### src/rtl/icache_loader.sv
// icache_loader: assembles a little-endian byte stream into 32-bit instructions
// and writes LOAD_WORDS of them into consecutive icache entries from base_addr.
module icache_loader #(
    parameter int unsigned LOAD_WORDS = 32
) (
    input  logic        clk,
    input  logic        rst,
    input  logic        start,
    input  logic [4:0]  base_addr,
    input  logic        in_valid,
    input  logic [7:0]  in_data,
    output logic        in_ready,
    output logic        write,
    output logic [4:0]  write_addr,
    output logic [31:0] write_data,
    output logic        busy,
    output logic        done
);

    typedef enum logic [1:0] {StIdle, StCollect, StWrite, StDone} state_e;

    state_e      state_q, state_d;
    logic [4:0]  addr_q, addr_d;
    logic [1:0]  byte_cnt_q, byte_cnt_d;
    logic [5:0]  word_cnt_q, word_cnt_d;
    // Bytes 0..2 only; byte 3 goes straight into the write data register.
    logic [23:0] asm_q, asm_d;
    logic [4:0]  waddr_q, waddr_d;
    logic [31:0] wdata_q, wdata_d;

    logic        accept;

    // Outputs come from registers only, so no input reaches them combinationally.
    assign in_ready   = (state_q == StCollect);
    assign write      = (state_q == StWrite);
    assign busy       = (state_q != StIdle);
    assign done       = (state_q == StDone);
    assign write_addr = waddr_q;
    assign write_data = wdata_q;

    assign accept = in_ready & in_valid;

    // Next-state logic: load sequencing, byte assembly and address/counter updates.
    always_comb begin
        state_d    = state_q;
        addr_d     = addr_q;
        byte_cnt_d = byte_cnt_q;
        word_cnt_d = word_cnt_q;
        asm_d      = asm_q;
        waddr_d    = waddr_q;
        wdata_d    = wdata_q;

        unique case (state_q)
            StIdle: begin
                if (start) begin
                    addr_d     = base_addr;
                    byte_cnt_d = 2'd0;
                    word_cnt_d = 6'd0;
                    asm_d      = 24'd0;
                    state_d    = StCollect;
                end
            end
            StCollect: begin
                if (accept) begin
                    byte_cnt_d = byte_cnt_q + 2'd1;
                    unique case (byte_cnt_q)
                        2'd0: asm_d[7:0]   = in_data;
                        2'd1: asm_d[15:8]  = in_data;
                        2'd2: asm_d[23:16] = in_data;
                        2'd3: begin
                            // Capture the write beat now so it is visible in WRITE.
                            waddr_d = addr_q;
                            wdata_d = {in_data, asm_q};
                            state_d = StWrite;
                        end
                        default: ;
                    endcase
                end
            end
            StWrite: begin
                addr_d     = addr_q + 5'd1;
                word_cnt_d = word_cnt_q + 6'd1;
                asm_d      = 24'd0;
                if (word_cnt_q == 6'(LOAD_WORDS - 1)) begin
                    state_d = StDone;
                end else begin
                    state_d = StCollect;
                end
            end
            StDone: begin
                state_d = StIdle;
            end
            default: state_d = StIdle;
        endcase
    end

    // State register with synchronous reset that also discards any partial word.
    always_ff @(posedge clk) begin
        if (rst) begin
            state_q    <= StIdle;
            addr_q     <= 5'd0;
            byte_cnt_q <= 2'd0;
            word_cnt_q <= 6'd0;
            asm_q      <= 24'd0;
            waddr_q    <= 5'd0;
            wdata_q    <= 32'd0;
        end else begin
            state_q    <= state_d;
            addr_q     <= addr_d;
            byte_cnt_q <= byte_cnt_d;
            word_cnt_q <= word_cnt_d;
            asm_q      <= asm_d;
            waddr_q    <= waddr_d;
            wdata_q    <= wdata_d;
        end
    end

endmodule

### config.mk
export PLATFORM = ihp-sg13g2
export DESIGN_NAME = icache_loader
export DESIGN_NICKNAME = d
export VERILOG_FILES = /design/src/rtl/icache_loader.sv
export SDC_FILE = /design/constraint.sdc
export NUM_CORES = 1
export LEC_CHECK = 0
export BUFFER_PORTS_ARGS = -buffer_cell sg13g2_buf_2
export CORE_ASPECT_RATIO = 0.75
export CORE_MARGIN = 17
export CORE_UTILIZATION = 40
export CTS_BUF_LIST = sg13g2_buf_8
export CTS_CLUSTER_DIAMETER = 60
export DETAILED_ROUTE_END_ITERATION = 8
export GPL_ROUTABILITY_DRIVEN = 0
export HOLD_SLACK_MARGIN = 0.12
export PLACE_DENSITY = 0.71
export SLEW_MARGIN = 10
export SYNTH_ARGS = -nofsm -noshare
export SYNTH_HDL_FRONTEND = slang
export SYNTH_SLANG_ARGS = --single-unit
### constraint.sdc
create_clock -name clk -period 1.3 [get_ports clk]
set_clock_uncertainty 0.1 [all_clocks]
set_input_delay 0.195 -clock clk [delete_from_list [all_inputs] [get_ports clk]]
set_output_delay 0.195 -clock clk [all_outputs]
set_load 0.02 [all_outputs]
# Yosys cells after proc, flatten, opt, wreduce, memory -nomap -nowiden

Index checks and enable logic that the tools add are counted.

Register bits: 76
Input bits: 17
Output and inout bits: 41
Word-level logic and storage cells: 57

Add/sub/neg operators: 3
Equality and inequality tests: 13
Multiplexer cells: 18
Bitwise operators: 1
Reduce and logical (&&, ||, !) cells: 13

Operators with widths:

| operator                                                                 | count |
|---|---|
| 24-bit one-hot mux with 3 select lines                                   | 1 |
| 24-bit two-way mux                                                       | 2 |
| 8-bit two-way mux                                                        | 3 |
| 2-bit two-way mux                                                        | 6 |
| 6-bit one-hot mux with 2 select lines                                    | 1 |
| 4-bit AND reduction                                                      | 3 |
| 2-bit by 1-bit inequality test with 1-bit output (second input constant) | 5 |
| 5-bit one-hot mux with 2 select lines                                    | 1 |
| 3-bit AND reduction                                                      | 3 |
| 2-bit equality test (second input constant)                              | 4 |
| 2-bit one-hot mux with 4 select lines                                    | 1 |
| 6-bit by 1-bit adder with 6-bit output (second input constant)           | 1 |
| 6-bit by 5-bit equality test with 1-bit output (second input constant)   | 1 |
| 6-bit two-way mux                                                        | 1 |
| 2-bit nonzero test                                                       | 3 |
| 5-bit by 1-bit adder with 5-bit output (second input constant)           | 1 |
| 5-bit two-way mux                                                        | 1 |
| 2-bit by 1-bit equality test with 1-bit output (second input constant)   | 2 |
| 2-bit zero test                                                          | 2 |
| 2-bit one-hot mux with 2 select lines                                    | 1 |
| 3-bit nonzero test                                                       | 1 |
| 2-bit by 1-bit adder with 2-bit output (second input constant)           | 1 |
| 2-bit inequality test (second input constant)                            | 1 |
| 2-bit AND reduction                                                      | 1 |
| 1-bit bitwise AND                                                        | 1 |

# Depth between registers and ports, before layout

Gate-level depths: netlist of the first run.

Depth in word-level cells: 4
Depth in mapped cells: 7
Depth with buffers taken out: 4

# Worst setup path before layout of the first run

No wires, ideal clock.

Path type: reg-to-reg
Start point: reg state_q[1]
End point: reg asm_q[10]
Setup time: 0.118 ns
Data arrival time: 0.787 ns
Required time: 1.082 ns
Slack: 0.295 ns
Stages on the path, launching flop included: 6
Buffers on the path: 1
Period minus slack after synthesis: 1.005 ns
Cell sequence: dfrbpq_1 buf_16 nor2_1 nor2b_2 o21ai_1 a21o_1

Word-level cells in the longest chain between the ends: 4
Elaborated cells between the ends (all ways): 10
Those cells by class: eq/ne (5); mux (1); bitwise (1); reduce/logical (3)

RTL lines:

| element                                                           | RTL line | RTL |
|---|---|---|
| start, declared                                                   | 22       | `state_e state_q, state_d;` |
| start signal, assigned                                            | 100      | `state_q <= StIdle;` |
| start signal, assigned                                            | 108      | `state_q <= state_d;` |
| 2-bit by 1-bit equality test with 1-bit output                    | 34, 53   |  |
| 1-bit bitwise AND                                                 | 41       | `assign accept = in_ready & in_valid;` |
| 2-bit by 1-bit inequality test with 1-bit output (no source line) | --       |  |
| 4-bit AND reduction (no source line)                              | --       |  |
| end signal, assigned                                              | 112      | `asm_q <= asm_d;` |
| end, declared                                                     | 27       | `logic [23:0] asm_q, asm_d;` |

Several ways; a longest one is shown, not always the timed one.
A chain may end at the register's enable or synchronous reset.

# Final worst setup path of the first run

Start point: reg state_q[1]
End point: out write

Word-level cells in the longest chain between the ends: 1

RTL lines:

| element             | RTL line | RTL |
|---|---|---|
| 2-bit equality test | 35       | `assign write = (state_q == StWrite);` |
| end, declared       | 13       | `output logic write,` |

Every way passes these cells.

==> results.md, run 1 <==
- Layout cell share with drive strength beyond 1: 19.0%
- Top cells by area, synth: dfrbpq_1 58%, nand2_1 9.9%, a21oi_1 6.9%, a21o_1 4.9%, nor2_1 4.1%
- CP bufs+invs: 3
- DR WL Metal4: 159 µm
- Dpl cell area: about 0.0075 mm²
- Clock Sink Count: 76
- Yosys top cell area share: between 50 and 60%
- Unique masters post-synth: 34
- Maximum vdd ir drop: 12.4 mV
- Int Power: 4.24 mW
- Routed Antenna Nets: 0
- Failing checks: fanout limit
- Number of global-route vias before repair: between 3000 and 4000
- Startpoint Class: flop
- Skew-Pair Late Insertion Delay: between 0.2 and 0.25 ns
- Predominant post-synthesis flop cell: dfrbpq_1
- Leak: 489 nW
- Hold Crit Class: in2reg
- Setup CP Type: reg2out
- CP delay by family, top: buffers and inverters
- Avg WL per Cell: 22.1 µm
- Crit-path max FO: 8
- Critical Path Source: state_q[1]
- Post-layout min period: 1.23 ns
- Max-fanout violation count: 1
- Final hold slack: 0.151 ns
- CTS tree: done
- DRC: 0
- Num CTS Buffers: 17
- Die extent in x: 181 µm
- First-pass GRT wire length: 19700 µm
- Max-capacitance violation count: 0
- Stages on worst setup path: 4
- # rows: 28
- Clock Tree Buf Depth: 2
- Largest net degree at the start of global routing: 17
- Seq pwr share: approximately 64%
- Worst path max stage delay: 0.25 ns
- Cell repeated most along the worst path: buf_8
- Port bufs: 57
- Total GRT Usage: 6.70%
- Area Overhead vs Synth: 26.7%
- CTS HTree Levels: 4
- Required time of the critical path: 1.00 ns
- CP max-delay cell: dfrbpq_2
- Pwr Density: 612 mW/mm²
- Die height: about 140 µm
- I/O pins: 58
- Critical Path AT: 0.94 ns
- Outcome: finished with violations
- Initial antenna violation count: 0
- DP Wirelength: 9420 µm
- Synth area leader: dfrbpq_1
- Starting Density: 41.7%
- Metal3 WL post-DR: 5920 µm
- Switch Pwr: around 760 µW
- Post-Synthesis Cells: about 370
- Part of the power in the clock network: 31.3%
- Via count: 2933
- CP endpoint: write
- Cell area after synthesis: 0.00645 mm²
- Sw frac: 15.2%
- N_taps: 0
- FMAX: a little over 800 MHz
- CP cell instances: buf_8 > buf_1 > nor2b_2 > buf_8
- Setup Viol. Count Final: 0
- R2r endpoint: write_data[5]
- Reg clk slew, reported paths: 0.03 ns
- Reg-to-reg startpoint: byte_cnt_q[0]
- DRT iter0 DRCs: roughly 130
- Worst reg-to-reg setup slack: 0.12 ns
- Slew Viols, Final: 0
- ANT cells: 0
- Seq/Total Area, Yosys: between 50% and 60%
- Filler cells: 900
- Seq cells post-synth: 76
- Ys Warns: 1
- Most common cell after layout, fill and taps aside: nand2_1
- Drt pass-1 iters: 4
- Final Cycle Share: 94.9%
- Via density: 5.30
- Kind of end point of the critical path: output pin
- Final instance area: 0.00817 mm²
- Syn Area/Cell: around 17 µm²
- Final global-route overflow total: 0
- Die ar.: 0.0260 mm²
- Worst slew pin tran: 0.266 ns
- Final hold vios: 0
- Reg2reg path depth: 6
- Wire length on Metal2: 6130 µm
- Clock root cell: buf_8
- Wirelength, routed: 12200 µm
- Net count, final: 568
- Comb pwr share: 4.3%
- Max-slew headroom: roughly 90%
- Most frequent cells in the layout: 87 x nand2_1, 76 x tiehi, 73 x dfrbpq_1, 67 x buf_2, 49 x a21oi_1
- Core footprint: 0.0154 mm²
[synth_stat cells, types with 2 or more instances]
| cell | instances |
|---|---|
| a22oi_1 | 5 |
| nor2b_1 | 5 |
| a21oi_1 | 49 |
| inv_1 | 7 |
| nand3_1 | 5 |
| and2_1 | 4 |
| inv_4 | 2 |
| buf_4 | 4 |
| dfrbpq_1 | 76 |
| nand2_2 | 2 |
| buf_2 | 3 |
| nand2_1 | 88 |
| nand2b_1 | 6 |
| o21ai_1 | 17 |
| a21o_1 | 25 |
| xnor2_1 | 3 |
| nor3_1 | 3 |
| nor2b_2 | 3 |
| or2_1 | 2 |
| nor4_1 | 3 |
| buf_1 | 7 |
| nor2_1 | 36 |
| buf_8 | 5 |
[how the worst min path moves through the flow]
stage / startpoint / cells past startpoint / endpoint / slack (ns)
detailed placement: asm_q[17] / 2 / write_data[17] / 0.19
floorplan: word_cnt_q[5] / 1 / word_cnt_q[5] / 0.16
finish: base_addr[0] / 4 / addr_q[0] / 0.15
global placement: word_cnt_q[5] / 1 / word_cnt_q[5] / 0.17
CTS: base_addr[0] / 4 / addr_q[0] / 0.14
global route: base_addr[3] / 5 / addr_q[3] / 0.15
[sequential cells by signal, summed over array words and instances (netlist names)]
register / count
byte_cnt_q: 2
addr_q: 5
asm_q: 24
write_addr: 5
write_data: 32
state_q: 2
word_cnt_q: 6
[worst min-delay path: stages]
cell and delay, ns:
buf_2 0.06, a22oi_1 0.06, o21ai_1 0.06, and2_1 0.07
[cell families after synthesis]
family / after synthesis / share of synthesized area, %
AO/OA/AOI/OAI: 97 / 15.3
other: 1 / 0.113
multiplexers: 1 / 0.281
AND/OR/NAND/NOR: 163 / 20.2
flip-flops: 76 / 57.8
buffers and inverters: 30 / 5.69
XOR/XNOR: 3 / 0.676
[what timing repair did]
item / CTS / global route
endpoints found under the setup margin: 2 / 50
pin swaps: 0 / 2
hold endpoints to repair: 12 / 0
hold buffers: 10 / 0
setup buffers: 0 / 5
gates resized for setup: 4 / 13
[metrics by stage]
stage	util, %	instances	power (mW)	TNS (ns)	setup WS [ns]
2_1_floorplan	-	446	3.37	0	0.295
3_3_place_gp	48.4	517	3.42	0	0.0764
3_5_place_dp	48.4	517	3.43	0	0.0501
4_1_cts	52.3	548	5.02	0	0.0119
5_1_grt	52.9	553	5.15	-0.000493	-0.000493
6_report	52.9	553	5.00	0	0.0659
[area by class of cell]
type | instances | area, µm² | share of cell area (%)
inverter | 10 | 67.1 | 0.822
timing repair buffer | 106 | 1030 | 12.6
multi-input combinational | 264 | 2370 | 29.0
clock inverter | 4 | 21.8 | 0.267
tie | 76 | 552 | 6.75
clock buffer | 17 | 401 | 4.91
sequential | 76 | 3730 | 45.6
[metal layers]
metal	global-route usage, %	vias up	part of all wire [%]
Metal1	-	1582	-
Metal4	0.0910	0	1.3
Metal5	0	-	0
Metal3	11.5	35	49
Metal2	15.8	1316	50
[power by group through the flow]
stage | combinational [mW] | clock (mW) | sequential (mW)
floorplan | 0.130 | 0 | 3.24
global placement | 0.180 | 0 | 3.24
detailed placement | 0.184 | 0 | 3.25
CTS | 0.203 | 1.60 | 3.22
global route | 0.241 | 1.69 | 3.22
finish | 0.214 | 1.56 | 3.22
No activity file was read; power rests on OpenSTA's default activity.
==> run 2: changes to the inputs <==
Settings changed: ABC_AREA from default to 1, PLACE_DENSITY 0.71 to 0.7, SLEW_MARGIN 10 to default.
==> run 2 against run 1 <==
Compared with the run above: the run still ends with fanout limit unresolved; power grew 8.3%; worst setup slack gained 0.019 ns; synthesized area grew 3.7%; via count grew 6.2%; combinational power grew 120%; largest power group unchanged.
==> results.md, run 2 <==
- Outcome: finished with violations
- Failing checks: fanout limit
- Cell area after synthesis: 0.00668 mm² (+3.7%)
- Starting Density: 41.0% (-0.77 points)
- Routed Antenna Nets: 0 (unchanged)
- Critical Path AT: 1.22 ns (+0.28 ns)
- CTS tree: done
- Wirelength, routed: 12000 µm (-1.4%)
- Die height: 146 µm (+1.4%)
- I/O pins: 58 (unchanged)
- Yosys top cell area share: 55.7% (-2.0 points)
- Initial antenna violation count: 0 (unchanged)
- Top cells by area, synth: dfrbpq_1 56%, a21oi_1 8.8%, nand2_1 6.7%, o21ai_1 6.2%, inv_1 5.1%
- Via density: 5.05 (-4.8%)
- Most common cell after layout, fill and taps aside: tiehi
- Required time of the critical path: 1.30 ns (+0.30 ns)
- Final hold slack: 0.158 ns (+0.00712 ns)
- Clock Tree Buf Depth: 2 (unchanged)
- R2r endpoint: write_data[29]
- Predominant post-synthesis flop cell: dfrbpq_1
- Layout Cells excl Fill: 617 (+12%)
- # Post-CTS Setup Buffers: 0 (unchanged)
- CP max-delay cell: dfrbpq_1
- Clock root cell: buf_8
- Leak: 526 nW (+7.7%)
- Seq/Total Area, Yosys: 55.7% (-2.0 points)
- Synth cell count leaders: 76 x dfrbpq_1, 65 x a21oi_1, 62 x inv_1, 62 x nand2_1, 46 x o21ai_1
- Avg WL per Cell: 19.5 µm (-12%)
- Port bufs: 57 (unchanged)
- Max-capacitance violation count: 0 (unchanged)
- Slew Viols, Final: 0 (unchanged)
- Syn Area/Cell: 15.5 µm² (-11%)
- DP Wirelength: 9520 µm (+0.99%)
- Crit-path max FO: 8 (unchanged)
- Setup CP Type: reg2reg
- First-pass GRT wire length: 19700 µm (+0.11%)
- Worst path max stage delay: 0.23 ns (-0.02 ns)
- Pwr Density: 638 mW/mm² (+4.3%)
- Most frequent cell after synthesis: dfrbpq_1
- Worst Hold End: addr_q[4]
- Dpl cells: 583 (+13%)
- RSZ-0062 raised after global routing: false
- ANT cells: 0 (unchanged)
- Reg2reg path depth: 7 (+1)
- Startpoint Class: flop
- Final hold vios: 0 (unchanged)
- Post-Synthesis Cells: 432 (+16%)
- Max-slew headroom: 87.6% (-1.7 points)
- Number of flip-flops under the largest register name: 32 (unchanged)
- DRC: 0 (unchanged)
- Reg clk slew, reported paths: 0.03 ns (about the same)
- FMAX: 823 MHz (+1.6%)
- Via count: 3114 (+6.2%)
- CP cell instances: nand2_1 > nor2_1 > nand2_1 > buf_4 > buf_1 > buf_1 > a21oi_1
- TNS Setup: 0 ns (unchanged)
- Net count, final: 632 (+11%)
- Most frequent cells in the layout: 76 x tiehi, 73 x dfrbpq_1, 66 x inv_1, 65 x a21oi_1, 63 x buf_2
- Drt pass-1 iters: 4 (unchanged)
- N_taps: 0 (unchanged)
- Skew-Pair Late Insertion Delay: 0.23 ns (about the same)
- Total GRT Usage: 6.47% (-0.23 points)
- Hold Crit Class: in2reg
- Kind of end point of the critical path: flop
- Hold_sp: base_addr[4]
- Number of global-route vias before repair: 3311 (+5.7%)
- Maximum vdd ir drop: 21.5 mV (+73%)
- Reg-to-reg startpoint: byte_cnt_q[0]
- Core footprint: 0.0163 mm² (+5.6%)
- Clock Sink Count: 76 (unchanged)
- Worst slew pin tran: 0.310 ns (+0.0435 ns)
- Max-fanout violation count: 1 (unchanged)
- Layout cell share with drive strength beyond 1: 15.9% (-3.1 points)
- CTS HTree Levels: 4 (unchanged)
- Worst reg-to-reg setup slack: 0.08 ns (-0.04 ns)
- Num CTS Buffers: 17 (unchanged)
- Area Overhead vs Synth: 26.9%
- Ys Warns: 1 (unchanged)
- Synth area leader: dfrbpq_1
- Hold Path Depth: 4 (unchanged)
- Seq cells post-synth: 76 (unchanged)
- Final global-route overflow total: 0 (unchanged)
- # rows: 29 (+3.6%)
- Total power: 5.41 mW (+8.3%)
- Setup Viol. Count Final: 0 (unchanged)
- Die extent in x: 183 µm (+1.5%)
- Unique masters post-synth: 20 (-41%)
- Die ar.: 0.0267 mm² (+2.9%)
- Largest net degree at the start of global routing: 17 (unchanged)
- Post-layout min period: 1.22 ns (-0.0191 ns)
- DRT iter0 DRCs: 128 (-2.3%)
- Final Cycle Share: 93.5% (-1.5 points)
==> run 2: worst max-delay path by stage <==
| stage | startpoint | endpoint | cells past startpoint |
|---|---|---|---|
| finish | byte_cnt_q[0] | write_data[29] | 7 |
| detailed placement | state_q[0] | asm_q[1] | 7 |
| global placement | state_q[0] | asm_q[1] | 7 |
| CTS | state_q[0] | in_ready | 4 |
| floorplan | state_q[1] | asm_q[7] | 8 |
| global route | byte_cnt_q[0] | write_data[29] | 7 |
==> run 2: per-stage QoR <==
step | setup slack [ns] | area, µm² | utilization, %
finish | 0.0850 | 8480 | 52.0
global route | 0.00453 | 8480 | 52.0
CTS | 0.0338 | 8470 | 51.9
detailed placement | 0.0183 | 7840 | 48.0
global placement | 0.0518 | 7820 | 48.0
floorplan | 0.214 | 7230 | -
==> run 2: routing by layer <==
layer	track usage (%)	routed length (µm)	vias to the layer above	share of wire [%]
Metal5	0	0	-	0
Metal4	0	170	0	1.4
Metal1	-	-	1742	-
Metal3	10.9	5600	30	46
Metal2	15.5	6270	1342	52
==> run 2: kinds of logic (layout without fill, tap and decap cells) <==
logic type / Yosys count / in the layout / synth area share (%)
compound gates: 113 / 113 / 15.5
buf+inv: 89 / 199 / 10.3
flops: 76 / 76 / 55.7
other cells: 1 / 76 / 0.109
simple gates: 153 / 153 / 18.3
==> run 2: final cells by class <==
cell class                      count  area (µm²)
Sequential cell                    76        3730
Inverter                           64         359
Timing Repair Buffer              114        1160
Tie cell                           76         552
Clock buffer                       17         401
Multi-Input combinational cell    266        2260
Clock inverter                      4        21.8
Fill cell                         976        7830
==> run 2: report_power, final <==
part | internal [mW] | switching [mW]
clock | 0.959 | 0.611
sequential | 3.32 | 0.0503
combinational | 0.196 | 0.276
==> run 2: worst max-delay path: cells and delay by family, from the launching register on <==
family	cells	cell delay (ns)
buf+inv	3	0.37
simple gates	3	0.32
compound gates	1	0.08
flops	1	0.23
==> run 2: what timing repair did <==
| action | CTS | global route |
|---|---|---|
| resized for setup | 1 | 3 |
| endpoints found under the hold margin | 16 | 0 |
| endpoints found under the setup margin | 1 | 21 |
| pin swaps | 0 | 0 |
| hold buffers | 13 | 0 |
